This design was run with a modified .lib file in place of the original IHP SG13G2 PDK's. Gate delays, capacitances and power were changed (see the excerpt below), so these are not the results of the original IHP SG13G2. The PDK's .lef, .gds and wire RC files are unchanged.

===== config.mk =====
export PLATFORM = ihp-sg13g2
export DESIGN_NAME = knn_query_sequencer_flat
export DESIGN_NICKNAME = d
export VERILOG_FILES = /design/src/rtl/knn_pkg.sv /design/src/rtl/knn_query_sequencer_if.sv /design/src/rtl/knn_train_buffer.sv /design/src/rtl/knn_query_sequencer.sv /design/src/flat_wrapper.sv
export SDC_FILE = /design/constraint.sdc
export NUM_CORES = 2
export LEC_CHECK = 0
export CAP_MARGIN = 10
export CELL_PAD_IN_SITES_DETAIL_PLACEMENT = 1
export CELL_PAD_IN_SITES_GLOBAL_PLACEMENT = 2
export CORE_ASPECT_RATIO = 2
export CORE_MARGIN = 24
export CORE_UTILIZATION = 35
export CTS_CLUSTER_SIZE = 7
export DETAILED_ROUTE_END_ITERATION = 10
export DONT_BUFFER_PORTS = 1
export LIB_FILES = /design/modified/sg13g2_stdcell_typ_1p20V_25C.lib
export PLACE_DENSITY_LB_ADDON = 0.1
export SLEW_MARGIN = 20
export SYNTH_ARGS = -nofsm -noshare
export SYNTH_HDL_FRONTEND = slang
export SYNTH_HIERARCHICAL = 1
export SYNTH_MEMORY_MAX_BITS = 65536
export SYNTH_SLANG_ARGS = --single-unit

===== constraint.sdc =====
create_clock -name clk -period 6.2 [get_ports clk]
set_input_delay 0.31 -clock clk [delete_from_list [all_inputs] [get_ports clk]]
set_output_delay 0.31 -clock clk [all_outputs]
set_load 0.1 [all_outputs]

===== src/rtl/knn_pkg.sv =====
// Shared types and default sizing for the KNN query sequencer slice.
package knn_pkg;

  typedef enum logic [2:0] {IDLE, STREAM, DRAIN, WAIT, RESP} state_t;

  // Width of a counter that must hold values 0..max_val.
  function automatic int unsigned ctr_width(input int unsigned max_val);
    return (max_val < 1) ? 1 : $clog2(max_val + 1);
  endfunction

  localparam int unsigned DATA_WIDTH_DEF = 8;
  localparam int unsigned FEATURES_DEF   = 8;
  localparam int unsigned MAX_TRAIN_DEF  = 64;
  localparam int unsigned TIMEOUT_DEF    = 255;

  localparam int unsigned VW = DATA_WIDTH_DEF * FEATURES_DEF;
  localparam int unsigned CW = $clog2(MAX_TRAIN_DEF) + 1;
  localparam int unsigned TW = ctr_width(TIMEOUT_DEF);

endpackage


===== src/rtl/knn_query_sequencer_if.sv =====
// Sequencer <-> distance/comparator datapath bus.
interface knn_query_sequencer_if
  import knn_pkg::*;
#(
  parameter int unsigned VEC_W = VW
);
  logic [VEC_W-1:0] train_data;
  logic             train_label;
  logic             data_valid;
  logic             training_done;
  logic [VEC_W-1:0] test_data;
  logic             pred_valid;
  logic             pred_label;

  modport master (
    output train_data, train_label, data_valid, training_done, test_data,
    input  pred_valid, pred_label
  );

  modport slave (
    input  train_data, train_label, data_valid, training_done, test_data,
    output pred_valid, pred_label
  );
endinterface


===== src/rtl/knn_train_buffer.sv =====
// Training sample store: one synchronous write port, one combinational read port.
module knn_train_buffer #(
  parameter int unsigned DEPTH = 64,
  parameter int unsigned WIDTH = 65
) (
  input  logic                     clk,
  input  logic                     we,
  input  logic [$clog2(DEPTH)-1:0] waddr,
  input  logic [WIDTH-1:0]         wdata,
  input  logic [$clog2(DEPTH)-1:0] raddr,
  output logic [WIDTH-1:0]         rdata
);

  logic [WIDTH-1:0] mem [DEPTH];

  always_ff @(posedge clk) begin
    if (we) mem[waddr] <= wdata;
  end

  assign rdata = mem[raddr];

endmodule


===== src/rtl/knn_query_sequencer.sv =====
// Owns the KNN datapath: streams the stored training set for each query,
// drains the pipeline, then returns the predicted label (or an error).
module knn_query_sequencer
  import knn_pkg::*;
#(
  parameter int unsigned DATA_WIDTH = 8,
  parameter int unsigned FEATURES   = 8,
  parameter int unsigned MAX_TRAIN  = 64,
  parameter int unsigned PIPE_LAT   = 2,
  parameter int unsigned TIMEOUT    = 255
) (
  input  logic                             clk,
  input  logic                             rst,
  input  logic                             clr_i,
  input  logic                             ld_valid_i,
  output logic                             ld_ready_o,
  input  logic [DATA_WIDTH*FEATURES-1:0]   ld_data_i,
  input  logic                             ld_label_i,
  input  logic                             q_valid_i,
  output logic                             q_ready_o,
  input  logic [DATA_WIDTH*FEATURES-1:0]   q_data_i,
  output logic                             res_valid_o,
  input  logic                             res_ready_i,
  output logic                             res_label_o,
  output logic                             res_err_o,
  knn_query_sequencer_if.master            dp,
  output logic [$clog2(MAX_TRAIN):0]       train_count_o,
  output logic                             busy_o
);

  localparam int unsigned VEC_W = DATA_WIDTH * FEATURES;
  localparam int unsigned AW    = $clog2(MAX_TRAIN);
  localparam int unsigned CNT_W = AW + 1;
  localparam int unsigned TO_W  = ctr_width(TIMEOUT);
  localparam int unsigned DR_W  = ctr_width(PIPE_LAT);

  state_t           state, state_n;
  logic [CNT_W-1:0] count, count_n, last_idx;
  logic [AW-1:0]    rd_idx, rd_idx_n;
  logic [DR_W-1:0]  drain_cnt, drain_cnt_n;
  logic [TO_W-1:0]  to_cnt, to_cnt_n;
  logic [VEC_W-1:0] test_q, test_n;
  logic             res_label, res_label_n, res_err, res_err_n;
  logic             idle, ld_fire, q_fire;
  logic [VEC_W:0]   rd_word;

  knn_train_buffer #(.DEPTH(MAX_TRAIN), .WIDTH(VEC_W + 1)) u_buf (
    .clk   (clk),
    .we    (ld_fire),
    .waddr (count[AW-1:0]),
    .wdata ({ld_label_i, ld_data_i}),
    .raddr (rd_idx),
    .rdata (rd_word)
  );

  // Handshakes are gated by rst so every output reads 0 while reset is held.
  assign idle       = (state == IDLE);
  assign ld_ready_o = idle && !rst && !clr_i && (count < CNT_W'(MAX_TRAIN));
  assign q_ready_o  = idle && !rst && !clr_i && !ld_valid_i;
  assign ld_fire    = ld_valid_i && ld_ready_o;
  assign q_fire     = q_valid_i && q_ready_o;
  assign last_idx   = count - 1'b1;

  always_ff @(posedge clk or posedge rst) begin
    if (rst) begin
      state     <= IDLE;
      count     <= '0;
      rd_idx    <= '0;
      drain_cnt <= '0;
      to_cnt    <= '0;
      test_q    <= '0;
      res_label <= 1'b0;
      res_err   <= 1'b0;
    end else begin
      state     <= state_n;
      count     <= count_n;
      rd_idx    <= rd_idx_n;
      drain_cnt <= drain_cnt_n;
      to_cnt    <= to_cnt_n;
      test_q    <= test_n;
      res_label <= res_label_n;
      res_err   <= res_err_n;
    end
  end

  always_comb begin
    state_n     = state;
    count_n     = count;
    rd_idx_n    = rd_idx;
    drain_cnt_n = drain_cnt;
    to_cnt_n    = to_cnt;
    test_n      = test_q;
    res_label_n = res_label;
    res_err_n   = res_err;
    unique case (state)
      IDLE: begin
        if (clr_i)        count_n = '0;
        else if (ld_fire) count_n = count + 1'b1;
        if (q_fire) begin
          test_n   = q_data_i;
          rd_idx_n = '0;
          if (count == '0) begin
            res_err_n   = 1'b1;
            res_label_n = 1'b0;
            state_n     = RESP;
          end else begin
            state_n = STREAM;
          end
        end
      end
      STREAM: begin
        // rd_idx stops at count-1 instead of incrementing, so a full buffer never wraps it.
        if ({1'b0, rd_idx} == last_idx) begin
          rd_idx_n    = '0;
          drain_cnt_n = '0;
          to_cnt_n    = '0;
          state_n     = (PIPE_LAT == 0) ? WAIT : DRAIN;
        end else begin
          rd_idx_n = rd_idx + 1'b1;
        end
      end
      DRAIN: begin
        if (drain_cnt == DR_W'(PIPE_LAT - 1)) begin
          to_cnt_n = '0;
          state_n  = WAIT;
        end else begin
          drain_cnt_n = drain_cnt + 1'b1;
        end
      end
      WAIT: begin
        if (dp.pred_valid) begin
          res_label_n = dp.pred_label;
          res_err_n   = 1'b0;
          state_n     = RESP;
        end else if (to_cnt == TO_W'(TIMEOUT - 1)) begin
          res_label_n = 1'b0;
          res_err_n   = 1'b1;
          state_n     = RESP;
        end else begin
          to_cnt_n = to_cnt + 1'b1;
        end
      end
      RESP: begin
        if (res_ready_i) state_n = IDLE;
      end
      default: state_n = IDLE;
    endcase
  end

  assign dp.data_valid    = (state == STREAM);
  assign dp.train_data    = (state == STREAM) ? rd_word[VEC_W-1:0] : '0;
  assign dp.train_label   = (state == STREAM) ? rd_word[VEC_W] : 1'b0;
  assign dp.training_done = (state == WAIT) && (to_cnt == '0);
  assign dp.test_data     = test_q;

  assign res_valid_o   = (state == RESP);
  assign res_label_o   = res_label;
  assign res_err_o     = res_err;
  assign train_count_o = count;
  assign busy_o        = !idle;

endmodule


===== src/flat_wrapper.sv =====
// flat-port wrapper written by rule: the top's interface ports become plain ports
module knn_query_sequencer_flat import knn_pkg::*;
#(
  parameter int unsigned DATA_WIDTH = 8,
  parameter int unsigned FEATURES   = 8,
  parameter int unsigned MAX_TRAIN  = 64,
  parameter int unsigned PIPE_LAT   = 2,
  parameter int unsigned TIMEOUT    = 255
)
  (clk, rst, clr_i, ld_valid_i, ld_ready_o, ld_data_i, ld_label_i, q_valid_i, q_ready_o, q_data_i, res_valid_o, res_ready_i, res_label_o, res_err_o, train_count_o, busy_o, dp_train_data, dp_train_label, dp_data_valid, dp_training_done, dp_test_data, dp_pred_valid, dp_pred_label);
  knn_query_sequencer_if #(.VEC_W(VW)) dp_i ();
  input  logic clk;
  input  logic rst;
  input  logic clr_i;
  input  logic ld_valid_i;
  output logic ld_ready_o;
  input  logic [DATA_WIDTH*FEATURES-1:0] ld_data_i;
  input  logic ld_label_i;
  input  logic q_valid_i;
  output logic q_ready_o;
  input  logic [DATA_WIDTH*FEATURES-1:0] q_data_i;
  output logic res_valid_o;
  input  logic res_ready_i;
  output logic res_label_o;
  output logic res_err_o;
  output logic [$clog2(MAX_TRAIN):0] train_count_o;
  output logic busy_o;
  output wire logic [$bits(dp_i.train_data)-1:0] dp_train_data;
  output wire logic [$bits(dp_i.train_label)-1:0] dp_train_label;
  output wire logic [$bits(dp_i.data_valid)-1:0] dp_data_valid;
  output wire logic [$bits(dp_i.training_done)-1:0] dp_training_done;
  output wire logic [$bits(dp_i.test_data)-1:0] dp_test_data;
  input wire logic [$bits(dp_i.pred_valid)-1:0] dp_pred_valid;
  input wire logic [$bits(dp_i.pred_label)-1:0] dp_pred_label;
  assign dp_train_data = dp_i.train_data;
  assign dp_train_label = dp_i.train_label;
  assign dp_data_valid = dp_i.data_valid;
  assign dp_training_done = dp_i.training_done;
  assign dp_test_data = dp_i.test_data;
  assign dp_i.pred_valid = dp_pred_valid;
  assign dp_i.pred_label = dp_pred_label;
  knn_query_sequencer #(.DATA_WIDTH(DATA_WIDTH), .FEATURES(FEATURES), .MAX_TRAIN(MAX_TRAIN), .PIPE_LAT(PIPE_LAT), .TIMEOUT(TIMEOUT)) u_core (.clk(clk), .rst(rst), .clr_i(clr_i), .ld_valid_i(ld_valid_i), .ld_ready_o(ld_ready_o), .ld_data_i(ld_data_i), .ld_label_i(ld_label_i), .q_valid_i(q_valid_i), .q_ready_o(q_ready_o), .q_data_i(q_data_i), .res_valid_o(res_valid_o), .res_ready_i(res_ready_i), .res_label_o(res_label_o), .res_err_o(res_err_o), .dp(dp_i), .train_count_o(train_count_o), .busy_o(busy_o));
endmodule

===== ihp-sg13g2_excerpts/config.mk =====
# Some lines of ihp-sg13g2/config.mk
# The design's config.mk overrides what is set with ?=.
export DONT_USE_CELLS += \
sg13g2_lgcp_1 \
sg13g2_sighold \
sg13g2_slgcp_1 \
sg13g2_dfrbp_2
export CORE_MARGIN ?= 17.5
export PLACE_DENSITY ?= 0.65
export MIN_ROUTING_LAYER    ?= Metal2
export MAX_ROUTING_LAYER    ?= Metal5

===== ihp-sg13g2_excerpts/tech.lef =====
# Some lines of ihp-sg13g2/lef/sg13g2_tech.lef
LAYER Metal2
  TYPE ROUTING ;
  DIRECTION VERTICAL ;
  PITCH 0.48 ;
  WIDTH 0.20 ;
END Metal2
LAYER Metal3
  TYPE ROUTING ;
  DIRECTION HORIZONTAL ;
  PITCH 0.42 ;
  WIDTH 0.20 ;
END Metal3
LAYER Metal4
  TYPE ROUTING ;
  DIRECTION VERTICAL ;
  PITCH 0.48 ;
  WIDTH 0.20 ;
END Metal4
LAYER Metal5
  TYPE ROUTING ;
  DIRECTION HORIZONTAL ;
  PITCH 0.42 ;
  WIDTH 0.20 ;
END Metal5
# Some lines of ihp-sg13g2/lef/sg13g2_stdcell.lef
SITE CoreSite
  CLASS CORE ;
  SIZE 0.48 BY 3.78 ;
END CoreSite

===== ihp-sg13g2_excerpts/setRC.tcl =====
# Some lines of ihp-sg13g2/setRC.tcl
# kohm/um and pF/um, for estimates until the routed wires are extracted.
set_layer_rc -layer Metal2 -resistance 2.53519E-03 -capacitance 1.69121E-04
set_layer_rc -layer Metal3 -resistance 1.54329E-03 -capacitance 1.82832E-04
set_layer_rc -layer Metal4 -resistance 6.31424E-04 -capacitance 1.66454E-04
set_layer_rc -layer Metal5 -resistance 6.84051E-04 -capacitance 8.57431E-05
set_wire_rc -signal -resistance 2.07259E-03 -capacitance 1.73072E-04
set_wire_rc -clock -resistance 2.48603E-03 -capacitance 1.44812E-04

===== ihp-sg13g2_excerpts/modified/cells.lib =====
/* modified .lib: these are not the original PDK's values */
/* An excerpt, not the whole library; the values are the modified ones that the flow read. It holds,
   for a selection of cell families, the type with the most instances after synthesis. Some cells of
   the worst setup path after synthesis are included. Some of that path's arcs have their delay
   table, with only the index points near the path's slews and loads. Of an arc's conditions, only
   those that set its delay on the path are kept. Further tables are examples, with their first few
   index points only. Other cells, attributes and tables are omitted. */
/* /design/modified/sg13g2_stdcell_typ_1p20V_25C.lib (modified) */
library (sg13g2_stdcell_typ_1p20V_25C) {
  delay_model : table_lookup;
  capacitive_load_unit (1,pf);
  leakage_power_unit : "1pW";
  time_unit : "1ns";
  voltage_unit : "1V";
  nom_voltage : 1.2;
  power_lut_template (POWER_7x7ds1) {
    variable_1 : input_transition_time;
    variable_2 : total_output_net_capacitance;
  }
  lu_table_template (TIMING_DELAY_7x7ds1) {
    variable_1 : input_net_transition;
    variable_2 : total_output_net_capacitance;
  }
  power_lut_template (passive_POWER_7x1ds1) {
    variable_1 : input_transition_time;
  }
  cell (sg13g2_a21oi_1) {
    area : 9.072;
    cell_leakage_power : 106.464;
    pin (Y) {
      direction : "output";
      function : "!((A1*A2)+B1)";
      timing () {
        related_pin : "A1";
        timing_sense : negative_unate;
        timing_type : combinational;
        cell_rise (TIMING_DELAY_7x7ds1) {
          index_1 ("0.0186, 0.0966");
          index_2 ("0.001, 0.0234");
          values ( \
            "0.0239242, 0.0911385", \
            "0.0370504, 0.107693" \
          );
        }
      }
    }
    pin (A1) {
      direction : "input";
      capacitance : 0.00355643;
      rise_capacitance : 0.00352339;
      fall_capacitance : 0.00358947;
    }
    pin (A2) {
      direction : "input";
      capacitance : 0.0035984;
      rise_capacitance : 0.00365307;
      fall_capacitance : 0.00354373;
    }
    pin (B1) {
      direction : "input";
      capacitance : 0.00339638;
      rise_capacitance : 0.00347958;
      fall_capacitance : 0.00331319;
    }
  }
  cell (sg13g2_and2_1) {
    area : 9.072;
    cell_leakage_power : 61.9245;
    pin (X) {
      direction : "output";
      function : "(A*B)";
      timing () {
        related_pin : "B";
        timing_sense : positive_unate;
        timing_type : combinational;
        cell_rise (TIMING_DELAY_7x7ds1) {
          index_1 ("1.263, 2.5074");
          index_2 ("0.001, 0.0234");
          values ( \
            "0.122255, 0.168411", \
            "0.157306, 0.21375" \
          );
        }
      }
    }
    pin (A) {
      direction : "input";
      capacitance : 0.00355958;
      rise_capacitance : 0.00356212;
      fall_capacitance : 0.00355704;
    }
    pin (B) {
      direction : "input";
      capacitance : 0.00355057;
      rise_capacitance : 0.0036253;
      fall_capacitance : 0.00347584;
    }
  }
  cell (sg13g2_buf_1) {
    area : 7.2576;
    cell_leakage_power : 63.9839;
    pin (X) {
      direction : "output";
      function : "A";
      internal_power () {
        related_pin : "A";
        rise_power (POWER_7x7ds1) {
          index_1 ("0.0186, 0.0966");
          index_2 ("0.001, 0.0234");
          values ( \
            "0.00885735, 0.00949285", \
            "0.00843673, 0.00895762" \
          );
        }
      }
    }
    pin (A) {
      direction : "input";
      capacitance : 0.00269343;
      rise_capacitance : 0.00272835;
      fall_capacitance : 0.00265852;
    }
  }
  cell (sg13g2_buf_2) {
    area : 9.072;
    pin (X) {
      direction : "output";
      function : "A";
      timing () {
        related_pin : "A";
        timing_sense : positive_unate;
        timing_type : combinational;
        cell_rise (TIMING_DELAY_7x7ds1) {
          index_1 ("0.0186, 0.0966");
          index_2 ("0.0468, 0.078, 0.1296");
          values ( \
            "0.0694111, 0.0934819, 0.133055", \
            "0.0905977, 0.114642, 0.154188" \
          );
        }
      }
    }
    pin (A) {
      direction : "input";
      capacitance : 0.00311692;
      rise_capacitance : 0.00316897;
      fall_capacitance : 0.00306487;
    }
  }
  cell (sg13g2_dfrbpq_1) {
    area : 48.9888;
    cell_leakage_power : 224.627;
    pin (Q) {
      direction : "output";
      function : "IQ";
      timing () {
        related_pin : "CLK";
        timing_sense : non_unate;
        timing_type : rising_edge;
        cell_fall (TIMING_DELAY_7x7ds1) {
          index_1 ("0.0186, 0.0966");
          index_2 ("0.001, 0.0234");
          values ( \
            "0.0956567, 0.129653", \
            "0.118974, 0.153049" \
          );
        }
      }
    }
    pin (CLK) {
      direction : "input";
      capacitance : 0.00387755;
      rise_capacitance : 0.00415709;
      fall_capacitance : 0.00355142;
      internal_power () {
        rise_power (passive_POWER_7x1ds1) {
          index_1 ("0.0186, 0.0966, 0.174");
          values ( \
            "0.00950025, 0.00916803, 0.00919073" \
          );
        }
      }
    }
    pin (D) {
      direction : "input";
      capacitance : 0.00198747;
      rise_capacitance : 0.00197334;
      fall_capacitance : 0.00200161;
    }
    pin (RESET_B) {
      direction : "input";
      capacitance : 0.00712132;
      rise_capacitance : 0.00713523;
      fall_capacitance : 0.00710973;
    }
    ff (IQ,IQN) {
      clear : "RESET_B'";
      clocked_on : "CLK";
      next_state : "D";
    }
  }
  cell (sg13g2_inv_1) {
    area : 5.4432;
    cell_leakage_power : 28.9815;
    pin (Y) {
      direction : "output";
      function : "!(A)";
      timing () {
        related_pin : "A";
        timing_sense : negative_unate;
        timing_type : combinational;
        cell_fall (TIMING_DELAY_7x7ds1) {
          index_1 ("0.0966, 0.174");
          index_2 ("0.0648, 0.108, 0.18");
          values ( \
            "0.164518, 0.237935, 0.360154", \
            "0.200091, 0.27564, 0.398102" \
          );
        }
      }
    }
    pin (A) {
      direction : "input";
      capacitance : 0.0030395;
      rise_capacitance : 0.00309435;
      fall_capacitance : 0.00298465;
    }
  }
  cell (sg13g2_mux2_1) {
    area : 18.144;
    cell_leakage_power : 199.535;
    pin (X) {
      direction : "output";
      function : "(!S*A0)+(S*A1)";
      timing () {
        related_pin : "S";
        timing_sense : negative_unate;
        timing_type : combinational;
        when : "(A0 * !A1)";
        cell_fall (TIMING_DELAY_7x7ds1) {
          index_1 ("0.0186, 0.0966, 0.174");
          index_2 ("0.001, 0.0234");
          values ( \
            "0.119202, 0.176028", \
            "0.147913, 0.204677", \
            "0.166209, 0.222872" \
          );
        }
      }
      internal_power () {
        related_pin : "S";
        rise_power (POWER_7x7ds1) {
          index_1 ("0.0186, 0.0966, 0.174");
          index_2 ("0.001, 0.0234, 0.039");
          values ( \
            "0.0129798, 0.013524, 0.0135634", \
            "0.0128492, 0.0133658, 0.0134493", \
            "0.0128045, 0.01322, 0.0133081" \
          );
        }
      }
    }
    pin (A0) {
      direction : "input";
      capacitance : 0.00397619;
      rise_capacitance : 0.0040369;
      fall_capacitance : 0.00391545;
    }
    pin (A1) {
      direction : "input";
      capacitance : 0.00412499;
      rise_capacitance : 0.00418547;
      fall_capacitance : 0.00406452;
    }
    pin (S) {
      direction : "input";
      capacitance : 0.00722194;
      rise_capacitance : 0.00728812;
      fall_capacitance : 0.00715576;
    }
  }
  cell (sg13g2_nand2_1) {
    area : 7.2576;
    cell_leakage_power : 66.6214;
    pin (Y) {
      direction : "output";
      function : "!(A*B)";
      timing () {
        related_pin : "A";
        timing_sense : negative_unate;
        timing_type : combinational;
        cell_rise (TIMING_DELAY_7x7ds1) {
          index_1 ("0.0186, 0.0966");
          index_2 ("0.001, 0.0234");
          values ( \
            "0.0206734, 0.0790429", \
            "0.0397721, 0.117857" \
          );
        }
      }
    }
    pin (A) {
      direction : "input";
      capacitance : 0.00395372;
      rise_capacitance : 0.00401087;
      fall_capacitance : 0.00389658;
    }
    pin (B) {
      direction : "input";
      capacitance : 0.00408002;
      rise_capacitance : 0.00424156;
      fall_capacitance : 0.00391847;
    }
  }
  cell (sg13g2_nor2_1) {
    area : 7.2576;
    cell_leakage_power : 37.3156;
    pin (Y) {
      direction : "output";
      function : "!(A+B)";
    }
    pin (A) {
      direction : "input";
      capacitance : 0.00334475;
      rise_capacitance : 0.0033134;
      fall_capacitance : 0.0033761;
    }
    pin (B) {
      direction : "input";
      capacitance : 0.00321097;
      rise_capacitance : 0.00329205;
      fall_capacitance : 0.00312987;
    }
  }
  cell (sg13g2_nor3_2) {
    area : 16.3296;
    pin (Y) {
      direction : "output";
      function : "!(A+B+C)";
      timing () {
        related_pin : "B";
        timing_sense : negative_unate;
        timing_type : combinational;
        cell_rise (TIMING_DELAY_7x7ds1) {
          index_1 ("0.0186, 0.0966, 0.174");
          index_2 ("0.001, 0.0468");
          values ( \
            "0.0595217, 0.247843", \
            "0.0821041, 0.274609", \
            "0.0955006, 0.298701" \
          );
        }
      }
    }
    pin (A) {
      direction : "input";
      capacitance : 0.00633566;
      rise_capacitance : 0.0062633;
      fall_capacitance : 0.00640802;
    }
    pin (B) {
      direction : "input";
      capacitance : 0.00632698;
      rise_capacitance : 0.00632517;
      fall_capacitance : 0.00632878;
    }
    pin (C) {
      direction : "input";
      capacitance : 0.00612904;
      rise_capacitance : 0.00631747;
      fall_capacitance : 0.00594059;
    }
  }
  cell (sg13g2_o21ai_1) {
    area : 9.072;
    cell_leakage_power : 107.644;
    pin (Y) {
      direction : "output";
      function : "!((A1+A2)*B1)";
      timing () {
        related_pin : "A1";
        timing_sense : negative_unate;
        timing_type : combinational;
        cell_rise (TIMING_DELAY_7x7ds1) {
          index_1 ("0.0186, 0.0966, 0.174");
          index_2 ("0.001, 0.0234, 0.039");
          values ( \
            "0.051468, 0.172193, 0.254858", \
            "0.0734182, 0.197145, 0.280027", \
            "0.0876907, 0.218499, 0.301685" \
          );
        }
      }
    }
    pin (A1) {
      direction : "input";
      capacitance : 0.0034727;
      rise_capacitance : 0.00356811;
      fall_capacitance : 0.00337729;
    }
    pin (A2) {
      direction : "input";
      capacitance : 0.00344082;
      rise_capacitance : 0.00363337;
      fall_capacitance : 0.00324827;
    }
    pin (B1) {
      direction : "input";
      capacitance : 0.00330592;
      rise_capacitance : 0.00339861;
      fall_capacitance : 0.00321323;
    }
  }
  cell (sg13g2_or2_1) {
    area : 9.072;
    cell_leakage_power : 56.2985;
    pin (X) {
      direction : "output";
      function : "(A+B)";
      timing () {
        related_pin : "A";
        timing_sense : positive_unate;
        timing_type : combinational;
        cell_rise (TIMING_DELAY_7x7ds1) {
          index_1 ("0.0186, 0.0966, 0.174");
          index_2 ("0.001, 0.0234");
          values ( \
            "0.0293107, 0.0636173", \
            "0.0486358, 0.0832146", \
            "0.0610984, 0.0961293" \
          );
        }
      }
    }
    pin (A) {
      direction : "input";
      capacitance : 0.00350563;
      rise_capacitance : 0.00349221;
      fall_capacitance : 0.00351903;
    }
    pin (B) {
      direction : "input";
      capacitance : 0.00326191;
      rise_capacitance : 0.00333552;
      fall_capacitance : 0.00318828;
    }
  }
  cell (sg13g2_tiehi) {
    area : 7.2576;
    cell_leakage_power : 36.001;
    pin (L_HI) {
      direction : "output";
      function : "1";
    }
  }
  cell (sg13g2_xor2_1) {
    area : 14.5152;
    cell_leakage_power : 129.372;
    pin (X) {
      direction : "output";
      function : "(A^B)";
      timing () {
        related_pin : "A";
        timing_sense : non_unate;
        timing_type : combinational;
        cell_rise (TIMING_DELAY_7x7ds1) {
          index_1 ("0.0186, 0.0966, 0.174");
          index_2 ("0.001, 0.0234");
          values ( \
            "0.0352357, 0.1144", \
            "0.0524038, 0.13426", \
            "0.06291, 0.150978" \
          );
        }
      }
    }
    pin (A) {
      direction : "input";
      capacitance : 0.00608999;
      rise_capacitance : 0.00616247;
      fall_capacitance : 0.00601749;
    }
    pin (B) {
      direction : "input";
      capacitance : 0.00544375;
      rise_capacitance : 0.00552978;
      fall_capacitance : 0.00535772;
    }
  }
}

The following results are with the modified .lib, not the original.
Cells and area after synthesis, for the excerpt's cell types
{"lib_cell": "mux2_1", "count": 4396, "area_um2": 79761.0}
{"lib_cell": "dfrbpq_1", "count": 4252, "area_um2": 208300.4}
{"lib_cell": "buf_1", "count": 500, "area_um2": 3628.8}
{"lib_cell": "o21ai_1", "count": 235, "area_um2": 2131.9}
{"lib_cell": "nand2_1", "count": 163, "area_um2": 1183.0}
{"lib_cell": "a21oi_1", "count": 160, "area_um2": 1451.5}
{"lib_cell": "nor2_1", "count": 133, "area_um2": 965.3}
{"lib_cell": "buf_2", "count": 130, "area_um2": 1179.4}
{"lib_cell": "and2_1", "count": 114, "area_um2": 1034.2}
{"lib_cell": "inv_1", "count": 25, "area_um2": 136.1}
{"lib_cell": "or2_1", "count": 8, "area_um2": 72.6}
{"lib_cell": "xor2_1", "count": 7, "area_um2": 101.6}
{"lib_cell": "nor3_2", "count": 3, "area_um2": 49.0}
{"lib_cell": "tiehi", "count": 1, "area_um2": 7.3}
{"lib_cell": "other types (23)", "count": 2386, "area_um2": 62616.6}
{"lib_cell": "all cells", "count": 12513, "area_um2": 362618.6}

Slew, load and delay along the worst setup path after synthesis
Ideal clock, no wire load.
{"block": "synth_launch", "kind": "register to register", "launch_clk_at_ns": 0.0000}
{"lib_cell": "dfrbpq_1", "pins": "CLK to Q", "edges": "rise to fall", "input_slew_ns": 0.0000, "fanout": 1, "load_cap_pF": 0.0027, "arc_delay_ns": 0.0926, "t_out_ns": 0.0926}
{"lib_cell": "buf_1", "pins": "A to X", "edges": "fall to fall", "input_slew_ns": 0.0119, "fanout": 7, "load_cap_pF": 0.0261, "arc_delay_ns": 0.0611, "t_out_ns": 0.1537}
{"lib_cell": "nor3_2", "pins": "B to Y", "edges": "fall to rise", "input_slew_ns": 0.0483, "fanout": 5, "load_cap_pF": 0.0195, "arc_delay_ns": 0.1448, "t_out_ns": 0.2984}
{"lib_cell": "inv_1", "pins": "A to Y", "edges": "rise to fall", "input_slew_ns": 0.1450, "fanout": 5, "load_cap_pF": 0.1131, "arc_delay_ns": 0.2701, "t_out_ns": 0.5686}
{"lib_cell": "nor4_1", "pins": "D to Y", "edges": "fall to rise", "input_slew_ns": 0.2687, "fanout": 3, "load_cap_pF": 0.1079, "arc_delay_ns": 1.3089, "t_out_ns": 1.8774}
{"lib_cell": "and2_1", "pins": "B to X", "edges": "rise to rise", "input_slew_ns": 1.6549, "fanout": 1, "load_cap_pF": 0.0046, "arc_delay_ns": 0.1412, "t_out_ns": 2.0187}
{"lib_cell": "buf_4", "pins": "A to X", "edges": "rise to rise", "input_slew_ns": 0.0329, "fanout": 6, "load_cap_pF": 0.0204, "arc_delay_ns": 0.0519, "t_out_ns": 2.0706}
{"lib_cell": "buf_4", "pins": "A to X", "edges": "rise to rise", "input_slew_ns": 0.0210, "fanout": 10, "load_cap_pF": 0.0688, "arc_delay_ns": 0.0701, "t_out_ns": 2.1407}
{"lib_cell": "buf_2", "pins": "A to X", "edges": "rise to rise", "input_slew_ns": 0.0459, "fanout": 10, "load_cap_pF": 0.0729, "arc_delay_ns": 0.0969, "t_out_ns": 2.2376}
{"lib_cell": "mux2_1", "pins": "S to X", "edges": "rise to fall", "input_slew_ns": 0.0863, "fanout": 1, "load_cap_pF": 0.0020, "arc_delay_ns": 0.1466, "t_out_ns": 2.3843}
{"block": "synth_path_end", "arrival_ns": 2.3843, "t_required_ns": 6.1240, "path_slack_ns": 3.7397}

The following results are with the modified .lib, not the original.
==> impl_metrics.toml <==
[place]
place_inst = 16681
portBuffers = 0
hpwl_mm = 758
dp_slack_ns = 2.91
dpl_cell_area_um2 = 383000
gp_congestion = 0.489

[sta]
timing.final.hold_violations = 0
min_period_ns = 3.44
slew_headroom_pct = 31.8
finalClockSkew_ns = 0.0105
drv_fanout = 6
tightest_slew_ns = 1.71
setup_viol = 0
fmax_mhz = 290
slew_viol_final = 0
fin_crit_sh_pct = 55.5
setup_ws_ns = 2.76
rsz0062_at_grt = "no"
setup_tns_ns = 0

[drt]
wirelength_mm = 1070
drtIter0Drc = 5866
viasPerCell = 6.48
drc = 0
ant_nets = 0
avgRoutedWirePerCell_um = 58.9
vias = 117558
dr.pass1.iters = 5

[logic_synthesis]
synth_area_leader_cell = "dfrbpq_1"
synth_top_area_share_pct = 57.4
synth_ff_type = "dfrbpq_1"
syn_area_per_cell_um2 = 29.0
syn_inst = 12513
ys_seq_area_share_pct = 57.4
synth.distinct_cells = 37
ys_seq_elements = 4252
yosys_warnings = 5
synth.cell_area_um2 = 363000
synthTopCellsByArea = "dfrbpq_1 (57%), mux2_1 (22%), mux4_1 (11%), buf_8 (3.0%), buf_4 (1.1%)"

[critical_path]
crit_path_end_kind = "output port"
required_ns = 5.89
crit_chain = "buf_1 > buf_1 > nor2_1 > buf_1 > a221oi_1 > o21ai_1 > and2_1"
timing_worst_setup_path_type = "flop to output port"
cp_data_arrival_time_ns = 3.13
path_max_fanout = 8
cp_common_cell = "buf_1"
crit_slowest_cell = "nor2_1"
start_kind = "flop"
cpPeakStageDelay_ns = 1.22

[power]
peakVddDrop_v = 0.00676
p_leak_nw = 24500
switchingPower_mw = 22.8
seqPwrFrac_pct = 34.1
swShare_pct = 23.7
clkPwrFrac_pct = 41.9
power.density_nw_per_um2 = 226
power_frac_comb_pct = 24.1
cellInternalPower_mw = 73.3

[clocking]
cts.htree.levels = 7
numCtsBuffers = 757
cts_root_buffer = "buf_16"
clk_latency_ns = 0.33
cts_resized = 0
clk_pin_slew_ns = 0.01
cts_sinks = 4252
cts_tree = "done"
clockBufferDepth = 5
cts_setup_buffers = 0

[floorplan]
tapCellCount = 0
die_width_um = 768
coreArea_um2 = 1030000
die_area_um2 = 1140000
start_util_pct = 35.1
die_h_mm = 1.49
io_pins = 281
num_rows = 380

[final_layout]
stdcell_count = 18144
fillers = 63091
nets = 18026
fin_area_um2 = 425000
regArea_um2 = 208000
drive_above_1_share_pct = 5.44
areaGrowthSynthToFinish_pct = 17.3
final_common_cell = "mux2_1"
multi_input_area_um2 = 134000
layout_common_cells = "mux2_1 (4,396), dfrbpq_1 (4,252), tiehi (4,160), buf_1 (1,491), mux4_1 (1,079)"

[global_route]
grt_use_metal4_pct = 0.208
antenna_found_initial = 69
grt_max_degree = 65
grt_busiest_layer = "Metal2"
grt_pass1_wl_mm = 1390
globalRoutemetal2Util_pct = 29.5
use_metal3_pct = 17.6
track_usage_pct = 11.6
grt_overflow_total = 0
grt_pass1_vias = 126098

[run_status]
violations = "fanout limit"
status = "complete, but fails checks"

[flow_run]
max-cap-violations = 0

[hold_path]
hold_path_class = "input port to flop"
## synthesized netlist by cell type, types with 6 or more instances
master    instances
a21o_1            6
a21oi_1         160
a221oi_1         79
a22oi_1          99
and2_1          114
buf_1           500
buf_16           19
buf_2           130
buf_4           265
buf_8           454
dfrbpq_1       4252
inv_1            25
mux2_1         4396
mux4_1         1079
nand2_1         163
nand2b_1        160
nand3_1          64
nand3b_1          9
nand4_1          15
nor2_1          133
nor2_2           58
nor2b_1          10
nor2b_2           6
nor3_1           32
nor4_1           10
o21ai_1         235
or2_1             8
xor2_1            7
## critical path: cells and delay by family (launching register included)
| kind | cells | cell delay (ns) |
|---|---|---|
| flops | 1 | 0.14 |
| compound gates | 2 | 0.40 |
| buf+inv | 3 | 0.78 |
| simple gates | 2 | 1.44 |
## layout make-up
class,count,share of cell area (%)
tie,4160,7.10
multi-input combinational,6864,31.5
sequential,4252,49.0
inverter,28,0.0371
clock buffer,791,8.43
timing repair buffer,1825,3.70
antenna,224,0.287
## state kept, by name (all words and copies together), names as in the netlist
signal / flops
u_core/res_label_o: 1
u_core/u_buf/mem: 4160
u_core/train_count_o: 7
u_core/res_err_o: 1
u_core/to_cnt: 8
u_core/drain_cnt: 2
u_core/state: 3
u_core/dp.test_data: 64
u_core/rd_idx: 6
## routing by layer
metal	share of wire, %	routed length, µm
Metal2	56	600000
Metal3	42	450000
Metal4	1.7	18600
Metal5	0.051	549
## what timing repair did
item / 4_1_cts / 5_1_grt
endpoints found under the hold margin: 904 / 24
endpoints found under the setup margin: 0 / 0
hold buffers: 211 / 19
## power groups by stage
stage / registers [mW] / logic (mW) / clock network, mW
after global routing: 32.8 / 24.3 / 41.4
after global placement: 32.9 / 23.2 / 0
after floorplan: 32.8 / 19.3 / 0
after detailed placement: 32.9 / 23.2 / 0
final: 32.8 / 23.1 / 40.3
after CTS: 32.8 / 23.5 / 40.3
## kinds of logic after synthesis
kind of cell    after synthesis  synth area share, %
compound gates              579                 1.62
xor+xnor                     11               0.0440
buf+inv                    1396                 5.62
flops                      4252                 57.4
mux                        5475                 33.3
other cells                   1              0.00200
simple gates                799                 1.93
## through the flow
step,utilization [%],hold WS (ns),power (mW)
global placement,37.0,0.188,56.1
finish,41.2,0.124,96.2
CTS,40.9,0.0000622,96.6
global route,41.1,0.00238,98.5
detailed placement,37.1,0.191,56.1
floorplan,-,0.166,52.2
## path summary, 6_finish.rpt
path | start | to | slack [ns] | cells after the start
min | ld_data_i[54] | u_core/u_buf/mem[6][54]$_DFFE_PP_ | 0.12 | 1
max | u_core/rd_idx[4]$_DFFE_PP0P_ | dp_train_data[24] | 2.76 | 7
min reg2reg | u_core/to_cnt[5]$_DFFE_PP0P_ | u_core/to_cnt[5]$_DFFE_PP0P_ | 0.19 | 2
max in group asynchronous | rst | u_core/dp.test_data[59]$_DFFE_PP0P_ | 5.15 | 7
max reg2reg | u_core/train_count_o[6]$_DFFE_PP0P_ | u_core/u_buf/mem[63][61]$_DFFE_PP_ | 3.01 | 9
min in group asynchronous | rst | u_core/dp.test_data[42]$_DFFE_PP0P_ | 0.42 | 3
No activity file was read; power rests on OpenSTA's default activity.
